<file path="src/rtl/alu_seq_if.sv">
// alu_seq_if: operand/opcode request channel and result channel of alu_seq.
// master drives operations and consumes results; slave is the ALU.
interface alu_seq_if #(
    parameter int WIDTH = 32
);
    logic             in_valid;
    logic             in_ready;
    logic [WIDTH-1:0] a;
    logic [WIDTH-1:0] b;
    logic [3:0]       opcode;
    logic             cin;
    logic             out_valid;
    logic             out_ready;
    logic [WIDTH-1:0] result;
    logic [3:0]       status;
    logic             err;

    modport master (
        output in_valid, a, b, opcode, cin, out_ready,
        input  in_ready, out_valid, result, status, err
    );

    modport slave (
        input  in_valid, a, b, opcode, cin, out_ready,
        output in_ready, out_valid, result, status, err
    );
endinterface

</file>
<file path="src/rtl/alu_seq.sv">
// alu_seq: registered valid/ready ALU with flags and illegal-opcode error.
// Define ALU_MUL_EN to build the iterative shift-add multiplier for opcode 1001.
//
// state | meaning
// IDLE  | accepting ops; single-cycle ops complete from here
// MUL   | shift-add iterations in progress (ALU_MUL_EN only)
module alu_seq #(
    parameter int WIDTH = 32
) (
    input logic      clk,
    input logic      rst_n,
    alu_seq_if.slave bus
);
    localparam logic [3:0] OP_ADD = 4'b0001;
    localparam logic [3:0] OP_XOR = 4'b0010;
    localparam logic [3:0] OP_AND = 4'b0011;
    localparam logic [3:0] OP_OR  = 4'b0100;
    localparam logic [3:0] OP_NOR = 4'b0101;
    localparam logic [3:0] OP_SHR = 4'b0110;
    localparam logic [3:0] OP_SHL = 4'b0111;
    localparam logic [3:0] OP_SUB = 4'b1000;
    localparam logic [3:0] OP_MUL = 4'b1001;
    localparam logic [WIDTH-1:0] WIDTH_V = WIDTH'(WIDTH);

    logic             in_ready_i, accept, out_load, is_mul, idle;
    logic             out_valid_q, err_q, err_d, op_err, op_c, op_v;
    logic [WIDTH-1:0] result_q, res_d, op_res;
    logic [3:0]       status_q, st_d, op_st;
    logic [WIDTH:0]   sum;

    always_comb begin
        op_res = '0;
        op_err = 1'b0;
        op_c   = 1'b0;
        op_v   = 1'b0;
        sum    = '0;
        case (bus.opcode)
            OP_ADD: begin
                sum    = {1'b0, bus.a} + {1'b0, bus.b} + {{WIDTH{1'b0}}, bus.cin};
                op_res = sum[WIDTH-1:0];
                op_c   = sum[WIDTH];
                op_v   = (bus.a[WIDTH-1] == bus.b[WIDTH-1]) && (sum[WIDTH-1] != bus.a[WIDTH-1]);
            end
            OP_SUB: begin
                sum    = {1'b0, bus.a} + {1'b0, ~bus.b} + {{WIDTH{1'b0}}, 1'b1};
                op_res = sum[WIDTH-1:0];
                op_c   = sum[WIDTH];
                op_v   = (bus.a[WIDTH-1] != bus.b[WIDTH-1]) && (sum[WIDTH-1] != bus.a[WIDTH-1]);
            end
            OP_XOR: op_res = bus.a ^ bus.b;
            OP_AND: op_res = bus.a & bus.b;
            OP_OR:  op_res = bus.a | bus.b;
            OP_NOR: op_res = ~(bus.a | bus.b);
            OP_SHR: op_res = (bus.b >= WIDTH_V) ? '0 : (bus.a >> bus.b);
            OP_SHL: op_res = (bus.b >= WIDTH_V) ? '0 : (bus.a << bus.b);
            default: op_err = 1'b1;
        endcase
        op_st = op_err ? 4'b0000 : {op_res[WIDTH-1], op_res == '0, op_c, op_v};
    end

`ifdef ALU_MUL_EN
    localparam int CNT_W = $clog2(WIDTH) + 1;
    typedef enum logic {ST_IDLE, ST_MUL} state_t;

    state_t             state, state_nx;
    logic [2*WIDTH-1:0] mcand, acc, acc_nx;
    logic [WIDTH-1:0]   mplier;
    logic [CNT_W-1:0]   cnt;
    logic               mul_done;

    assign is_mul   = (bus.opcode == OP_MUL);
    assign idle     = (state == ST_IDLE);
    assign acc_nx   = acc + (mplier[0] ? mcand : '0);
    assign mul_done = (state == ST_MUL) && (cnt == CNT_W'(WIDTH - 1));

    always_ff @(posedge clk or negedge rst_n) begin
        if (!rst_n) state <= ST_IDLE;
        else        state <= state_nx;
    end

    always_comb begin
        state_nx = state;
        case (state)
            ST_IDLE: if (accept && is_mul) state_nx = ST_MUL;
            ST_MUL:  if (mul_done) state_nx = ST_IDLE;
            default: state_nx = ST_IDLE;
        endcase
    end

    always_ff @(posedge clk or negedge rst_n) begin
        if (!rst_n) begin
            mcand  <= '0;
            mplier <= '0;
            acc    <= '0;
            cnt    <= '0;
        end else if (accept && is_mul) begin
            mcand  <= {{WIDTH{1'b0}}, bus.a};
            mplier <= bus.b;
            acc    <= '0;
            cnt    <= '0;
        end else if (state == ST_MUL) begin
            acc    <= acc_nx;
            mcand  <= mcand << 1;
            mplier <= mplier >> 1;
            cnt    <= cnt + 1'b1;
        end
    end
`else
    assign is_mul = 1'b0;
    assign idle   = 1'b1;
`endif

    always_comb begin
        in_ready_i = idle && (!out_valid_q || bus.out_ready);
        accept     = bus.in_valid && in_ready_i;
        out_load   = accept && !is_mul;
        res_d      = op_res;
        st_d       = op_st;
        err_d      = op_err;
`ifdef ALU_MUL_EN
        // Final iteration folds straight into the output register.
        if (mul_done) begin
            out_load = 1'b1;
            res_d    = acc_nx[WIDTH-1:0];
            st_d     = {acc_nx[WIDTH-1], acc_nx[WIDTH-1:0] == '0, |acc_nx[2*WIDTH-1:WIDTH], 1'b0};
            err_d    = 1'b0;
        end
`endif
    end

    always_ff @(posedge clk or negedge rst_n) begin
        if (!rst_n) begin
            out_valid_q <= 1'b0;
            result_q    <= '0;
            status_q    <= 4'b0000;
            err_q       <= 1'b0;
        end else if (out_load) begin
            out_valid_q <= 1'b1;
            result_q    <= res_d;
            status_q    <= st_d;
            err_q       <= err_d;
        end else if (bus.out_ready) begin
            out_valid_q <= 1'b0;
        end
    end

    assign bus.in_ready  = in_ready_i;
    assign bus.out_valid = out_valid_q;
    assign bus.result    = result_q;
    assign bus.status    = status_q;
    assign bus.err       = err_q;
endmodule

</file>
<file path="src/flat_wrapper.sv">
// flat-port wrapper written by rule: the top's interface ports become plain ports
module alu_seq_flat 
#(
    parameter int WIDTH = 32
)
  (clk, rst_n, bus_in_valid, bus_a, bus_b, bus_opcode, bus_cin, bus_out_ready, bus_in_ready, bus_out_valid, bus_result, bus_status, bus_err);
  alu_seq_if #(.WIDTH(WIDTH)) bus_i ();
  input logic clk;
  input logic rst_n;
  input wire logic [$bits(bus_i.in_valid)-1:0] bus_in_valid;
  input wire logic [$bits(bus_i.a)-1:0] bus_a;
  input wire logic [$bits(bus_i.b)-1:0] bus_b;
  input wire logic [$bits(bus_i.opcode)-1:0] bus_opcode;
  input wire logic [$bits(bus_i.cin)-1:0] bus_cin;
  input wire logic [$bits(bus_i.out_ready)-1:0] bus_out_ready;
  output wire logic [$bits(bus_i.in_ready)-1:0] bus_in_ready;
  output wire logic [$bits(bus_i.out_valid)-1:0] bus_out_valid;
  output wire logic [$bits(bus_i.result)-1:0] bus_result;
  output wire logic [$bits(bus_i.status)-1:0] bus_status;
  output wire logic [$bits(bus_i.err)-1:0] bus_err;
  assign bus_i.in_valid = bus_in_valid;
  assign bus_i.a = bus_a;
  assign bus_i.b = bus_b;
  assign bus_i.opcode = bus_opcode;
  assign bus_i.cin = bus_cin;
  assign bus_i.out_ready = bus_out_ready;
  assign bus_in_ready = bus_i.in_ready;
  assign bus_out_valid = bus_i.out_valid;
  assign bus_result = bus_i.result;
  assign bus_status = bus_i.status;
  assign bus_err = bus_i.err;
  alu_seq #(.WIDTH(WIDTH)) u_core (.clk(clk), .rst_n(rst_n), .bus(bus_i));
endmodule
</file>
<file path="config.mk">
export PLATFORM = ihp-sg13g2
export DESIGN_NAME = alu_seq_flat
export DESIGN_NICKNAME = d
export VERILOG_FILES = /design/src/rtl/alu_seq_if.sv /design/src/rtl/alu_seq.sv /design/src/flat_wrapper.sv
export SDC_FILE = /design/constraint.sdc
export NUM_CORES = 1
export LEC_CHECK = 0
export BUFFER_PORTS_ARGS = -buffer_cell sg13g2_buf_2
export CAP_MARGIN = 20
export CORE_ASPECT_RATIO = 1.25
export CORE_MARGIN = 20
export CORE_UTILIZATION = 39
export DETAILED_ROUTE_END_ITERATION = 12
export PLACE_DENSITY = 0.53
export REMOVE_ABC_BUFFERS = 1
export SETUP_SLACK_MARGIN = 0.15
export SLEW_MARGIN = 15
export SYNTH_ARGS = -nofsm -noshare
export SYNTH_HDL_FRONTEND = slang
export SYNTH_SLANG_ARGS = --single-unit
</file>
<file path="constraint.sdc">
create_clock -name clk -period 6.5 [get_ports clk]
set_input_delay 0 -clock clk [delete_from_list [all_inputs] [get_ports clk]]
set_output_delay 0 -clock clk [all_outputs]
set_load 0.01 [all_outputs]
</file>
==> impl_results.html, run 1 <==
<table>
<tr><th>Metric</th><th>Value</th></tr>
<tr><th colspan="2">Status</th></tr>
<tr><td>Run status</td><td>finished, final reports clean</td></tr>
<tr><th colspan="2">Detailed routing</th></tr>
<tr><td>Vias per cell</td><td>7.55</td></tr>
<tr><td>DRC violation count after routing</td><td>0</td></tr>
<tr><td>Iter 0 DRT Violations</td><td>1237</td></tr>
<tr><td>First-pass DRT Iterations</td><td>5</td></tr>
<tr><td>Antenna violation net count after detailed routing</td><td>0</td></tr>
<tr><td>Count of vias placed by the detailed router</td><td>13600</td></tr>
<tr><td>Total wire length after detailed routing</td><td>66500 um</td></tr>
<tr><td>Final routed wire length divided by cell count</td><td>36.9 um</td></tr>
<tr><th colspan="2">Critical path</th></tr>
<tr><td>Arrival time at the worst endpoint</td><td>4.17 ns</td></tr>
<tr><td>Max Fanout on Critical Path</td><td>8</td></tr>
<tr><td>Flop2flop setup slack</td><td>4.15 ns</td></tr>
<tr><td>Endpoint type of the worst setup path</td><td>flip-flop</td></tr>
<tr><td>Class of the most critical setup path</td><td>primary input to flip-flop</td></tr>
<tr><td>Worst setup path start</td><td>bus_b[0]</td></tr>
<tr><td>Launching point of the worst reg2reg path</td><td>u_core.bus.out_valid</td></tr>
<tr><td>Required time worst endpoint</td><td>6.57 ns</td></tr>
<tr><td>Nature of the critical path startpoint</td><td>primary input</td></tr>
<tr><td>Count of cells along the worst register-to-register path</td><td>12</td></tr>
<tr><td>End of the worst register-to-register path</td><td>u_core.bus.status[2]</td></tr>
<tr><th colspan="2">CTS</th></tr>
<tr><td>Clock latency reported for the late side of the worst-skew pair</td><td>0.20 ns</td></tr>
<tr><td>CTS Buffer Depth</td><td>2</td></tr>
<tr><td>CTS Sinks</td><td>37</td></tr>
<tr><td>Root Buffer</td><td>sg13g2_buf_8</td></tr>
<tr><td>Number of setup buffers added after CTS</td><td>0</td></tr>
<tr><td>TritonCTS clock tree</td><td>done</td></tr>
<tr><td>Maximum level of the CTS H-tree</td><td>3</td></tr>
<tr><td>Register clock-pin slew on the reported worst setup and hold paths</td><td>0.03 ns</td></tr>
<tr><td>Number of CTS-inserted buffers</td><td>9</td></tr>
<tr><th colspan="2">Floorplanning</th></tr>
<tr><td>Area enclosed by the die boundary</td><td>70200 um^2</td></tr>
<tr><td>Area inside the core boundary</td><td>49300 um^2</td></tr>
<tr><td>Effective utilization at floorplan</td><td>40.0%</td></tr>
<tr><td>Die H</td><td>291 um</td></tr>
<tr><td>N_taps</td><td>0</td></tr>
<tr><td>Die Span X</td><td>241 um</td></tr>
<tr><td>Boundary Pins</td><td>112</td></tr>
<tr><td>Row cnt</td><td>65</td></tr>
<tr><th colspan="2">Place</th></tr>
<tr><td>Total half-perimeter wirelength after legalization and detailed placement</td><td>55500 um</td></tr>
<tr><td>Input/output buffers</td><td>111</td></tr>
<tr><td>Routability cong.</td><td>0.633</td></tr>
<tr><td>Minimum setup slack after placement</td><td>2.20 ns</td></tr>
<tr><td>Number of placed instances with taps included</td><td>1790</td></tr>
<tr><th colspan="2">GRT</th></tr>
<tr><td>Pin count of the biggest net entering global routing</td><td>9</td></tr>
<tr><td>First-pass GRT wire length</td><td>96700 um</td></tr>
<tr><td>Metal3 demand-to-capacity share in global routing</td><td>17.9%</td></tr>
<tr><td>GRT Residual Overflow</td><td>0</td></tr>
<tr><td>Metal2 routing resource usage after global routing</td><td>30.2%</td></tr>
<tr><td>Metal4 track utilization from global routing</td><td>2.04%</td></tr>
<tr><td>Gr usage total</td><td>12.2%</td></tr>
<tr><td>Antenna violations before repair</td><td>0</td></tr>
<tr><td>Most congested layer reported by global routing</td><td>Metal2</td></tr>
<tr><td>Number of global-route vias before repair</td><td>13000</td></tr>
<tr><th colspan="2">Timing</th></tr>
<tr><td>Fmax achieved</td><td>244 MHz</td></tr>
<tr><td>Worst clock skew on the final layout</td><td>0.00839 ns</td></tr>
<tr><td>Number of setup violations in the final report</td><td>0</td></tr>
<tr><td>Worst slew margin</td><td>76.1%</td></tr>
<tr><td>Number of max-fanout violations in the final report</td><td>0</td></tr>
<tr><td>Fin. max-slew vios</td><td>0</td></tr>
<tr><td>Share of the clock period used by the worst path after layout</td><td>63.1%</td></tr>
<tr><td>Hold violation count in the final report</td><td>0</td></tr>
<tr><td>Worst Setup Slack, final</td><td>2.40 ns</td></tr>
<tr><td>Final critical path time including I/O delays and setup</td><td>4.10 ns</td></tr>
<tr><td>Final total negative setup slack</td><td>0 ns</td></tr>
<tr><td>Slew at the pin closest to its max-slew limit</td><td>0.599 ns</td></tr>
<tr><td>RSZ-0062 raised after global routing</td><td>false</td></tr>
<tr><th colspan="2">Power</th></tr>
<tr><td>Worst vdd ir</td><td>0.00247 V</td></tr>
<tr><td>Reported leakage power</td><td>1860 nW</td></tr>
<tr><td>Total power per unit cell area</td><td>54.4 nW/um^2</td></tr>
<tr><th colspan="2">Cells and area</th></tr>
<tr><td>Non-filler cells, final</td><td>1803</td></tr>
<tr><td>Total Nets Final</td><td>1875</td></tr>
<tr><td>Number of filler cells placed in the layout</td><td>3327</td></tr>
<tr><td>Utilization of the core after routing</td><td>41.3%</td></tr>
<tr><td>Ant diodes</td><td>0</td></tr>
<tr><td>Share of final-layout standard cells stronger than drive strength 1</td><td>7.60%</td></tr>
<tr><td>Area overhead of the layout relative to synthesis</td><td>3.35%</td></tr>
<tr><th colspan="2">Logic synthesis</th></tr>
<tr><td>Post-synthesis instance area</td><td>19700 um^2</td></tr>
<tr><td>Post-Syn Instances</td><td>1708</td></tr>
<tr><td>Post-synthesis cell type count</td><td>38</td></tr>
<tr><td>Flip-flop cell with the highest count after synthesis</td><td>sg13g2_dfrbpq_1</td></tr>
<tr><td>Area share of the largest cell type after synthesis</td><td>9.58%</td></tr>
<tr><td>Sequential cell area fraction in the yosys report</td><td>9.20%</td></tr>
<tr><td>Synth warn</td><td>1</td></tr>
<tr><td>Number of storage elements in the synthesis netlist</td><td>37</td></tr>
<tr><td>Cell taking the most area after synthesis</td><td>sg13g2_o21ai_1</td></tr>
<tr><td>Top cells by area, synth</td><td>sg13g2_o21ai_1, sg13g2_mux4_1, sg13g2_dfrbpq_1</td></tr>
<tr><td>Post-Syn Area per Cell</td><td>11.5 um^2</td></tr>
<tr><th colspan="2">Min path</th></tr>
<tr><td>Worst Hold Class</td><td>primary input to async pin</td></tr>
<tr><th colspan="2">Run</th></tr>
<tr><td>Max-capacitance violation count</td><td>0</td></tr>
</table>
-- where the power goes --
part           switching [mW]  internal, mW  total, mW
Sequential             0.0121         0.349      0.361
Clock                  0.0894         0.103      0.194
Combinational           0.326         0.225      0.552
Total                   0.428         0.678       1.11
-- worst max path at each step --
stage	end	slack, ns	cells after the start
CTS	u_core.bus.status[2]	2.40	22
global placement	u_core.bus.status[2]	2.34	22
detailed placement	u_core.bus.status[2]	2.20	22
floorplan	u_core.bus.status[2]	3.73	15
finish	u_core.bus.status[2]	2.40	22
global route	u_core.bus.status[2]	2.07	22
-- layer usage --
layer	part of all wire, %	wire (um)	vias up
Metal5	0.25	164	-
Metal4	11	7490	26
Metal3	42	27800	779
Metal2	47	31100	6454
Metal1	-	-	6351
-- state kept, by name, summed over array words and instances (netlist names) --
| register | count |
|---|---|
| u_core.bus.err | 1 |
| u_core.bus.out_valid | 1 |
| u_core.bus.result | 31 |
| u_core.bus.status | 4 |
-- logic make-up after synthesis --
kind of cell    share of synthesized area, %
compound gates                          28.2
buf+inv                                 12.2
flops                                   9.20
mux                                     17.3
xor+xnor                                4.20
simple gates                            28.9
-- critical path: stages --
cell and delay [ns]:
sg13g2_buf_2 0.10, sg13g2_buf_1 0.27, sg13g2_buf_1 0.29, sg13g2_buf_1 0.31
sg13g2_buf_1 0.26, sg13g2_buf_1 0.28, sg13g2_mux4_1 0.36, sg13g2_mux4_1 0.21
sg13g2_nand4_1 0.06, sg13g2_nand3_1 0.07, sg13g2_nand3b_1 0.08, sg13g2_o21ai_1 0.06
sg13g2_a221oi_1 0.15, sg13g2_and4_1 0.24, sg13g2_and4_1 0.19, sg13g2_nand4_1 0.13
sg13g2_nor4_1 0.28, sg13g2_and3_1 0.22, sg13g2_nand4_1 0.18, sg13g2_or4_1 0.21
sg13g2_nor4_2 0.09, sg13g2_a21o_1 0.12
-- synth_stat cells (18+ instances only) --
cell type,number
sg13g2_a21o_1,52
sg13g2_a21oi_1,150
sg13g2_a221oi_1,69
sg13g2_a22oi_1,54
sg13g2_and2_1,40
sg13g2_buf_1,178
sg13g2_buf_2,39
sg13g2_buf_4,18
sg13g2_dfrbpq_1,37
sg13g2_inv_1,44
sg13g2_mux2_1,87
sg13g2_mux4_1,48
sg13g2_nand2_1,147
sg13g2_nand2b_1,40
sg13g2_nand3_1,64
sg13g2_nor2_1,161
sg13g2_nor2b_1,50
sg13g2_nor3_1,38
sg13g2_nor4_1,24
sg13g2_o21ai_1,208
sg13g2_xnor2_1,36
sg13g2_xor2_1,21
-- placed cells by master (no fill, tap or decap), types with 14 or more instances in the layout --
cell	count
sg13g2_nand3b_1	14
sg13g2_xor2_1	21
sg13g2_nor2b_1	50
sg13g2_buf_2	111
sg13g2_o21ai_1	208
sg13g2_nand3_1	64
sg13g2_nor2_1	161
sg13g2_nor4_1	24
sg13g2_xnor2_1	36
sg13g2_mux2_1	87
sg13g2_buf_1	217
sg13g2_nor3_1	38
sg13g2_mux4_1	48
sg13g2_a21o_1	52
sg13g2_a221oi_1	69
sg13g2_inv_1	47
sg13g2_a22oi_1	54
sg13g2_nand4_1	16
sg13g2_nand2b_1	40
sg13g2_dfrbpq_1	37
sg13g2_a21oi_1	150
sg13g2_and2_1	40
sg13g2_nand2_1	147
-- final cells by class --
cell class / instances / area, um^2 / area share (%)
Sequential cell: 37 / 1810 / 8.90
Multi-Input combinational cell: 1380 / 15500 / 76.0
Timing Repair Buffer: 329 / 2600 / 12.8
Inverter: 45 / 247 / 1.21
Clock inverter: 3 / 16.3 / 0.0802
Clock buffer: 9 / 212 / 1.04
-- through the flow --
| stage | area (um^2) | hold slack, ns | power, mW |
|---|---|---|---|
| final | 20400 | 0.0226 | 1.11 |
| after global routing | 20400 | 0.00757 | 1.17 |
| after CTS | 20400 | 0.0000339 | 1.11 |
| after floorplan | 17500 | 0.0886 | 0.674 |
| after global placement | 20100 | 0.171 | 0.909 |
| after detailed placement | 20100 | 0.172 | 0.908 |
-- timing repair --
action | 4_1_cts | 5_1_grt
endpoints found under the hold margin | 1 | 0
hold buffers | 1 | 0
resized for setup | 0 | 0
Power figures use the tool's default switching activity.
==> inputs of run 2 (changes only) <==
ABC_AREA = 1   (was default)
clock period = 4.2 ns   (was 6.5 ns; I/O delays follow)
==> run 2 against run 1 <==
Against the previous run: critical path depth increased by 13; power increased by 24%; global-route usage is 0.69 points lower; largest power group is now sequential cells.
==> impl_results.html, run 2 <==
<table>
<tr><th>Metric</th><th>Value</th></tr>
<tr><th colspan="2">Status</th></tr>
<tr><td>Run status</td><td>finished, final reports clean</td></tr>
<tr><th colspan="2">Logic synthesis</th></tr>
<tr><td>Flip-flop cell with the highest count after synthesis</td><td>sg13g2_dfrbpq_1</td></tr>
<tr><td>Most instantiated library cell after synthesis</td><td>sg13g2_nand2_1</td></tr>
<tr><td>Commonest cells post-synth</td><td>sg13g2_nand2_1, sg13g2_nand3_1, sg13g2_nor2_1, sg13g2_a21oi_1, sg13g2_inv_1</td></tr>
<tr><td>Post-synthesis instance area</td><td>16800 um^2</td></tr>
<tr><td>Sequential cell area fraction in the yosys report</td><td>10.8%</td></tr>
<tr><td>Post-Syn Instances</td><td>1717</td></tr>
<tr><td>Post-synthesis cell type count</td><td>35</td></tr>
<tr><td>Area share of the largest cell type after synthesis</td><td>16.2%</td></tr>
<tr><td>Number of storage elements in the synthesis netlist</td><td>37</td></tr>
<tr><td>Cell taking the most area after synthesis</td><td>sg13g2_nand2_1</td></tr>
<tr><td>Synth warn</td><td>1</td></tr>
<tr><td>Post-Syn Area per Cell</td><td>9.78 um^2</td></tr>
<tr><td>Top cells by area, synth</td><td>sg13g2_nand2_1, sg13g2_dfrbpq_1, sg13g2_nand3_1</td></tr>
<tr><th colspan="2">Critical path</th></tr>
<tr><td>Required time worst endpoint</td><td>4.27 ns</td></tr>
<tr><td>Largest delay contributor family on the critical path</td><td>simple AND/OR/NAND/NOR gates</td></tr>
<tr><td>CP peak stage delay</td><td>0.18 ns</td></tr>
<tr><td>Nature of the critical path startpoint</td><td>primary input</td></tr>
<tr><td>Max Fanout on Critical Path</td><td>8</td></tr>
<tr><td>Most prevalent standard cell on the critical path</td><td>sg13g2_nand3_1</td></tr>
<tr><td>Endpoint type of the worst setup path</td><td>flip-flop</td></tr>
<tr><td>Count of cells along the worst register-to-register path</td><td>25</td></tr>
<tr><td>CP Buf/Inv Count</td><td>5</td></tr>
<tr><td>Critical Path Stages</td><td>35</td></tr>
<tr><td>Arrival time at the worst endpoint</td><td>3.75 ns</td></tr>
<tr><td>Cell type of the slowest stage on the worst timing path</td><td>sg13g2_nor3_1</td></tr>
<tr><td>Class of the most critical setup path</td><td>primary input to flip-flop</td></tr>
<tr><th colspan="2">Place</th></tr>
<tr><td>Number of placed instances with taps included</td><td>1803</td></tr>
<tr><td>Total half-perimeter wirelength after legalization and detailed placement</td><td>47000 um</td></tr>
<tr><td>Minimum setup slack after placement</td><td>0.437 ns</td></tr>
<tr><td>Area after detailed placement</td><td>17000 um^2</td></tr>
<tr><td>Input/output buffers</td><td>111</td></tr>
<tr><td>Routability cong.</td><td>0.576</td></tr>
<tr><th colspan="2">Cells and area</th></tr>
<tr><td>Non-filler cells, final</td><td>1815</td></tr>
<tr><td>Commonest non-fill, non-tap cell in the layout</td><td>sg13g2_nand2_1</td></tr>
<tr><td>Area overhead of the layout relative to synthesis</td><td>2.82%</td></tr>
<tr><td>Total Nets Final</td><td>1887</td></tr>
<tr><td>Most frequent cells in the layout</td><td>sg13g2_nand2_1, sg13g2_nand3_1, sg13g2_nor2_1</td></tr>
<tr><td>Share of final-layout standard cells stronger than drive strength 1</td><td>13.9%</td></tr>
<tr><td>Ant diodes</td><td>0</td></tr>
<tr><td>Fin area</td><td>17300 um^2</td></tr>
<tr><td>Number of flip-flops in the largest register</td><td>31</td></tr>
<tr><td>Number of filler cells placed in the layout</td><td>2960</td></tr>
<tr><th colspan="2">Detailed routing</th></tr>
<tr><td>Total wire length after detailed routing</td><td>53800 um</td></tr>
<tr><td>Vias per cell</td><td>6.58</td></tr>
<tr><td>Final routed wire length divided by cell count</td><td>29.7 um</td></tr>
<tr><td>Antenna violation net count after detailed routing</td><td>0</td></tr>
<tr><td>Iter 0 DRT Violations</td><td>1002</td></tr>
<tr><td>First-pass DRT Iterations</td><td>5</td></tr>
<tr><td>DRC violation count after routing</td><td>0</td></tr>
<tr><td>Count of vias placed by the detailed router</td><td>11900</td></tr>
<tr><th colspan="2">CTS</th></tr>
<tr><td>Root Buffer</td><td>sg13g2_buf_8</td></tr>
<tr><td>Number of CTS-inserted buffers</td><td>9</td></tr>
<tr><td>Clock latency reported for the late side of the worst-skew pair</td><td>0.18 ns</td></tr>
<tr><td>Maximum level of the CTS H-tree</td><td>3</td></tr>
<tr><td>CTS Hold Buffers Added</td><td>0</td></tr>
<tr><td>Number of resized instances in the post-cts repair step</td><td>0</td></tr>
<tr><td>Number of setup buffers added after CTS</td><td>0</td></tr>
<tr><td>TritonCTS clock tree</td><td>done</td></tr>
<tr><td>CTS Buffer Depth</td><td>2</td></tr>
<tr><td>Register clock-pin slew on the reported worst setup and hold paths</td><td>0.03 ns</td></tr>
<tr><td>CTS Sinks</td><td>37</td></tr>
<tr><th colspan="2">Timing</th></tr>
<tr><td>Worst clock skew on the final layout</td><td>0.00424 ns</td></tr>
<tr><td>Number of max-fanout violations in the final report</td><td>0</td></tr>
<tr><td>Number of setup violations in the final report</td><td>0</td></tr>
<tr><td>Worst slew margin</td><td>73.7%</td></tr>
<tr><td>Fmax achieved</td><td>272 MHz</td></tr>
<tr><td>Final total negative setup slack</td><td>0 ns</td></tr>
<tr><td>Share of the clock period used by the worst path after layout</td><td>87.6%</td></tr>
<tr><td>Slew at the pin closest to its max-slew limit</td><td>0.660 ns</td></tr>
<tr><td>Final critical path time including I/O delays and setup</td><td>3.68 ns</td></tr>
<tr><td>Hold violation count in the final report</td><td>0</td></tr>
<tr><td>Fin. max-slew vios</td><td>0</td></tr>
<tr><td>RSZ-0062 raised after global routing</td><td>false</td></tr>
<tr><td>Worst Setup Slack, final</td><td>0.519 ns</td></tr>
<tr><th colspan="2">GRT</th></tr>
<tr><td>First-pass GRT wire length</td><td>79500 um</td></tr>
<tr><td>GRT Residual Overflow</td><td>0</td></tr>
<tr><td>Number of global-route vias before repair</td><td>11300</td></tr>
<tr><td>Antenna violations before repair</td><td>0</td></tr>
<tr><td>Pin count of the biggest net entering global routing</td><td>9</td></tr>
<tr><td>Gr usage total</td><td>11.5%</td></tr>
<tr><th colspan="2">Power</th></tr>
<tr><td>Total power per unit cell area</td><td>79.7 nW/um^2</td></tr>
<tr><td>Reported leakage power</td><td>1570 nW</td></tr>
<tr><td>Worst vdd ir</td><td>0.00701 V</td></tr>
<tr><th colspan="2">Floorplanning</th></tr>
<tr><td>Row cnt</td><td>60</td></tr>
<tr><td>Effective utilization at floorplan</td><td>40.0%</td></tr>
<tr><td>Area enclosed by the die boundary</td><td>61400 um^2</td></tr>
<tr><td>Die Span X</td><td>226 um</td></tr>
<tr><td>N_taps</td><td>0</td></tr>
<tr><td>Area inside the core boundary</td><td>42000 um^2</td></tr>
<tr><td>Boundary Pins</td><td>112</td></tr>
<tr><td>Die H</td><td>272 um</td></tr>
<tr><th colspan="2">Run</th></tr>
<tr><td>Max-capacitance violation count</td><td>0</td></tr>
<tr><th colspan="2">Min path</th></tr>
<tr><td>Worst Hold Class</td><td>primary input to async pin</td></tr>
</table>
[run 2: changes by cell type after synthesis, sizes merged, moves of 43 or more]
cell	delta
nand3	+122
a221oi	-43
nand2	+304
o21ai	-72
mux2	-46
buf	-90
a21o	-48
mux4	-48
inv	+113
[run 2: cell families (layout without fill, tap and decap cells)]
family	Yosys count	after routing	synth area share, %
xor gates and xnor gates	6	6	0.519
muxes	41	41	4.43
AOI/OAI and AO/OA	350	350	20.3
buffers and inverters	314	412	15.8
DFF	37	37	10.8
and+or+nand+nor	969	969	48.2
[run 2: worst reg2reg max path, stage by stage, from the launching register on]
cell and delay [ns]:
sg13g2_dfrbpq_1 0.18, sg13g2_nand2b_1 0.06, sg13g2_nand2_1 0.21, sg13g2_inv_1 0.27, sg13g2_nand2_1 0.15, sg13g2_nor3_1 0.14
sg13g2_nand2_1 0.07, sg13g2_nor2_1 0.07, sg13g2_nand2_1 0.06, sg13g2_nor3_1 0.15, sg13g2_nand3_1 0.12, sg13g2_nor2_1 0.09
sg13g2_nand3_1 0.10, sg13g2_nor3_1 0.15, sg13g2_nand3_1 0.13, sg13g2_nor3_1 0.14, sg13g2_nand2_1 0.08, sg13g2_nor2_1 0.08
sg13g2_nand2_1 0.07, sg13g2_nor2_2 0.06, sg13g2_nand3_1 0.09, sg13g2_nor2b_1 0.07, sg13g2_nand3_1 0.13, sg13g2_nor2b_2 0.07
sg13g2_nand2_2 0.06, sg13g2_nand2_2 0.03
[run 2: final timing paths]
path	startpoint	slack (ns)	to
worst min register to register	u_core.bus.status[1]	0.30	u_core.bus.status[1]
worst max register to register	u_core.bus.out_valid	1.26	u_core.bus.status[2]
worst max-delay path	bus_b[26]	0.52	u_core.bus.status[2]
max in group asynchronous	rst_n	3.44	u_core.bus.result[7]
min in group clk	bus_out_ready	0.04	u_core.bus.out_valid
worst min-delay path	rst_n	0.04	u_core.bus.result[20]
[run 2: final cells by class]
type / instances / area [um^2] / area share (%)
sequential: 37 / 1810 / 10.5
inverter: 158 / 934 / 5.41
timing repair buffer: 242 / 1960 / 11.4
clock buffer: 9 / 212 / 1.23
clock inverter: 3 / 16.3 / 0.0946
multi-input combinational: 1366 / 12300 / 71.4
[run 2: metrics by stage]
step	utilization [%]	hold slack (ns)	power [mW]
2_1_floorplan	-	0.0880	0.868
3_3_place_gp	40.5	0.215	1.10
6_report	41.1	0.0371	1.38
3_5_place_dp	40.5	0.220	1.10
5_1_grt	41.1	0.0236	1.46
4_1_cts	41.1	0.0155	1.38
[run 2: power breakdown]
part           total [mW]  switching [mW]  internal [mW]
clock network       0.280           0.119          0.160
registers           0.567          0.0207          0.546
logic               0.529           0.337          0.192
total                1.38           0.477          0.898
[run 2: routing by layer]
metal	vias to the layer above	wire [um]	GRT usage, %
Metal1	5837	-	-
Metal2	5553	26400	29.1
Metal3	542	22700	17.2
Metal4	8	4700	1.03
Metal5	-	33	0
==> inputs of run 3 (changes only) <==
ABC_AREA = 0   (was 1)
GPL_ROUTABILITY_DRIVEN = 0   (was default)
==> run 3 against run 2 <==
Against the previous run: final area rose by 18%; die area increased by 14%; wire length grew 24%; clock skew up 0.0035 ns; sequential share of layout area decreased by 1.6 points; via count up 15%; non-clock buffer count increased by 96; setup slack improved by 0.16 ns; clock power rose by 6%; sequential power is 2% lower; register-to-register slack better by 0.66 ns; largest cell class unchanged; largest power group is now combinational logic; highest routed layer unchanged.
==> impl_results.html, run 3 (synthesis gave the netlist of run 1 again) <==
<table>
<tr><th>Metric</th><th>Value</th></tr>
<tr><th colspan="2">Status</th></tr>
<tr><td>Run status</td><td>finished, final reports clean</td></tr>
<tr><th colspan="2">GRT</th></tr>
<tr><td>Most congested layer reported by global routing</td><td>Metal2</td></tr>
<tr><td>Antenna violations before repair</td><td>0</td></tr>
<tr><td>GRT Residual Overflow</td><td>0</td></tr>
<tr><td>Gr usage total</td><td>12.2%</td></tr>
<tr><td>Pin count of the biggest net entering global routing</td><td>9</td></tr>
<tr><td>Metal4 track utilization from global routing</td><td>1.56%</td></tr>
<tr><td>Metal2 routing resource usage after global routing</td><td>31.2%</td></tr>
<tr><td>First-pass GRT wire length</td><td>97200 um</td></tr>
<tr><td>Metal3 demand-to-capacity share in global routing</td><td>17.7%</td></tr>
<tr><td>Number of global-route vias before repair</td><td>13000</td></tr>
<tr><th colspan="2">Floorplanning</th></tr>
<tr><td>N_taps</td><td>0</td></tr>
<tr><td>Boundary Pins</td><td>112</td></tr>
<tr><td>Area enclosed by the die boundary</td><td>70200 um^2</td></tr>
<tr><td>Die H</td><td>291 um</td></tr>
<tr><td>Row cnt</td><td>65</td></tr>
<tr><td>Effective utilization at floorplan</td><td>40.0%</td></tr>
<tr><td>Die Span X</td><td>241 um</td></tr>
<tr><td>Area inside the core boundary</td><td>49300 um^2</td></tr>
<tr><th colspan="2">Cells and area</th></tr>
<tr><td>Most frequent cells in the layout</td><td>sg13g2_buf_1, sg13g2_o21ai_1, sg13g2_nor2_1</td></tr>
<tr><td>Total Nets Final</td><td>1884</td></tr>
<tr><td>Number of flip-flops in the largest register</td><td>31</td></tr>
<tr><td>Sequential cell area</td><td>1810 um^2</td></tr>
<tr><td>Area overhead of the layout relative to synthesis</td><td>3.71%</td></tr>
<tr><td>Number of filler cells placed in the layout</td><td>3321</td></tr>
<tr><td>Ant diodes</td><td>0</td></tr>
<tr><td>Commonest non-fill, non-tap cell in the layout</td><td>sg13g2_buf_1</td></tr>
<tr><td>Area used by multi-input combinational logic</td><td>15500 um^2</td></tr>
<tr><td>Share of final-layout standard cells stronger than drive strength 1</td><td>7.73%</td></tr>
<tr><th colspan="2">Run</th></tr>
<tr><td>Max-capacitance violation count</td><td>0</td></tr>
<tr><th colspan="2">Critical path</th></tr>
<tr><td>Max Fanout on Critical Path</td><td>8</td></tr>
<tr><td>Class of the most critical setup path</td><td>primary input to flip-flop</td></tr>
<tr><td>Endpoint type of the worst setup path</td><td>flip-flop</td></tr>
<tr><td>End of the worst register-to-register path</td><td>u_core.bus.status[2]</td></tr>
<tr><td>Flop2flop setup slack</td><td>1.92 ns</td></tr>
<tr><td>Count of cells along the worst register-to-register path</td><td>12</td></tr>
<tr><td>Nature of the critical path startpoint</td><td>primary input</td></tr>
<tr><td>Arrival time at the worst endpoint</td><td>3.59 ns</td></tr>
<tr><td>Required time worst endpoint</td><td>4.27 ns</td></tr>
<tr><td>Launching point of the worst reg2reg path</td><td>u_core.bus.out_valid</td></tr>
<tr><th colspan="2">Power</th></tr>
<tr><td>Power after layout</td><td>1.72 mW</td></tr>
<tr><td>Reported leakage power</td><td>1860 nW</td></tr>
<tr><td>Total power per unit cell area</td><td>84.0 nW/um^2</td></tr>
<tr><td>Worst vdd ir</td><td>0.00298 V</td></tr>
<tr><th colspan="2">Min path</th></tr>
<tr><td>Worst Hold Class</td><td>primary input to async pin</td></tr>
<tr><th colspan="2">CTS</th></tr>
<tr><td>TritonCTS clock tree</td><td>done</td></tr>
<tr><td>Root Buffer</td><td>sg13g2_buf_8</td></tr>
<tr><td>CTS Buffer Depth</td><td>2</td></tr>
<tr><td>Number of resized instances in the post-cts repair step</td><td>0</td></tr>
<tr><td>Clock latency reported for the late side of the worst-skew pair</td><td>0.19 ns</td></tr>
<tr><td>Register clock-pin slew on the reported worst setup and hold paths</td><td>0.03 ns</td></tr>
<tr><td>CTS Sinks</td><td>37</td></tr>
<tr><td>Maximum level of the CTS H-tree</td><td>3</td></tr>
<tr><td>Number of CTS-inserted buffers</td><td>9</td></tr>
<tr><th colspan="2">Timing</th></tr>
<tr><td>Final total negative setup slack</td><td>0 ns</td></tr>
<tr><td>Fmax achieved</td><td>284 MHz</td></tr>
<tr><td>Number of setup violations in the final report</td><td>0</td></tr>
<tr><td>Final critical path time including I/O delays and setup</td><td>3.52 ns</td></tr>
<tr><td>Number of max-fanout violations in the final report</td><td>0</td></tr>
<tr><td>Worst slew margin</td><td>78.9%</td></tr>
<tr><td>Share of the clock period used by the worst path after layout</td><td>83.9%</td></tr>
<tr><td>Hold violation count in the final report</td><td>0</td></tr>
<tr><td>RSZ-0062 raised after global routing</td><td>false</td></tr>
<tr><td>Worst clock skew on the final layout</td><td>0.00778 ns</td></tr>
<tr><td>Slew at the pin closest to its max-slew limit</td><td>0.530 ns</td></tr>
<tr><td>Fin. max-slew vios</td><td>0</td></tr>
<tr><th colspan="2">Detailed routing</th></tr>
<tr><td>DRC violation count after routing</td><td>0</td></tr>
<tr><td>Iter 0 DRT Violations</td><td>1365</td></tr>
<tr><td>Vias per cell</td><td>7.58</td></tr>
<tr><td>Final routed wire length divided by cell count</td><td>36.7 um</td></tr>
<tr><td>Total wire length after detailed routing</td><td>66500 um</td></tr>
<tr><td>Antenna violation net count after detailed routing</td><td>0</td></tr>
<tr><td>First-pass DRT Iterations</td><td>5</td></tr>
<tr><td>Count of vias placed by the detailed router</td><td>13700</td></tr>
<tr><th colspan="2">Place</th></tr>
<tr><td>Total half-perimeter wirelength after legalization and detailed placement</td><td>55600 um</td></tr>
<tr><td>Input/output buffers</td><td>111</td></tr>
</table>
run 3: layout make-up:
cell class                      count  area share (%)
Clock inverter                      3          0.0799
Timing Repair Buffer              338            13.1
Multi-Input combinational cell   1380            75.7
Sequential cell                    37            8.87
Clock buffer                        9            1.04
Inverter                           45            1.21
run 3: worst max path at each step:
stage                        start              endpoint  slack (ns)  depth (start not counted)
after floorplan           bus_b[3]  u_core.bus.status[2]        1.43                         15
after global placement    bus_b[0]  u_core.bus.status[2]        0.60                         21
after detailed placement  bus_b[0]  u_core.bus.status[2]        0.50                         21
after CTS                 bus_b[0]  u_core.bus.status[2]        0.71                         21
after global routing      bus_b[0]  u_core.bus.status[2]        0.44                         21
final                     bus_b[0]  u_core.bus.status[2]        0.68                         21
run 3: power by group:
group | total, mW | internal (mW) | switching, mW
Clock | 0.296 | 0.160 | 0.135
Sequential | 0.557 | 0.540 | 0.0167
Combinational | 0.863 | 0.350 | 0.512
Total | 1.72 | 1.05 | 0.664
run 3: repair_timing:
| action | in CTS | in global routing |
|---|---|---|
| hold endpoints to repair | 1 | 0 |
| hold buffers | 1 | 0 |
| setup buffers | 0 | 0 |
run 3: worst max-delay path, cell delays in order:
cell and delay [ns]:
sg13g2_buf_2 0.10, sg13g2_buf_2 0.20, sg13g2_buf_1 0.25, sg13g2_buf_1 0.22, sg13g2_buf_1 0.25, sg13g2_mux4_1 0.23, sg13g2_mux2_1 0.15, sg13g2_nand2_1 0.05
sg13g2_a21o_1 0.14, sg13g2_a21oi_1 0.08, sg13g2_a221oi_1 0.21, sg13g2_and2_1 0.14, sg13g2_and4_1 0.21, sg13g2_and4_1 0.20, sg13g2_nand4_1 0.12, sg13g2_nor4_1 0.23
sg13g2_and3_1 0.24, sg13g2_nand4_1 0.15, sg13g2_or4_1 0.21, sg13g2_nor4_2 0.09, sg13g2_a21o_1 0.13
run 3: metal layers:
metal / wire, um / up-vias
Metal3: 27300 / 791
Metal1: - / 6375
Metal5: 207 / -
Metal4: 7520 / 28
Metal2: 31500 / 6545
run 3: through the flow:
stage	utilization (%)	instances	cell area, um^2	hold WS [ns]	setup slack [ns]
after floorplan	-	1462	17500	0.0886	1.43
after global placement	41.0	1799	20200	0.170	0.599
after detailed placement	41.0	1799	20200	0.174	0.498
after CTS	41.5	1812	20400	0.00228	0.707
after global routing	41.5	1812	20400	0.00498	0.442
final	41.5	1812	20400	0.0252	0.678
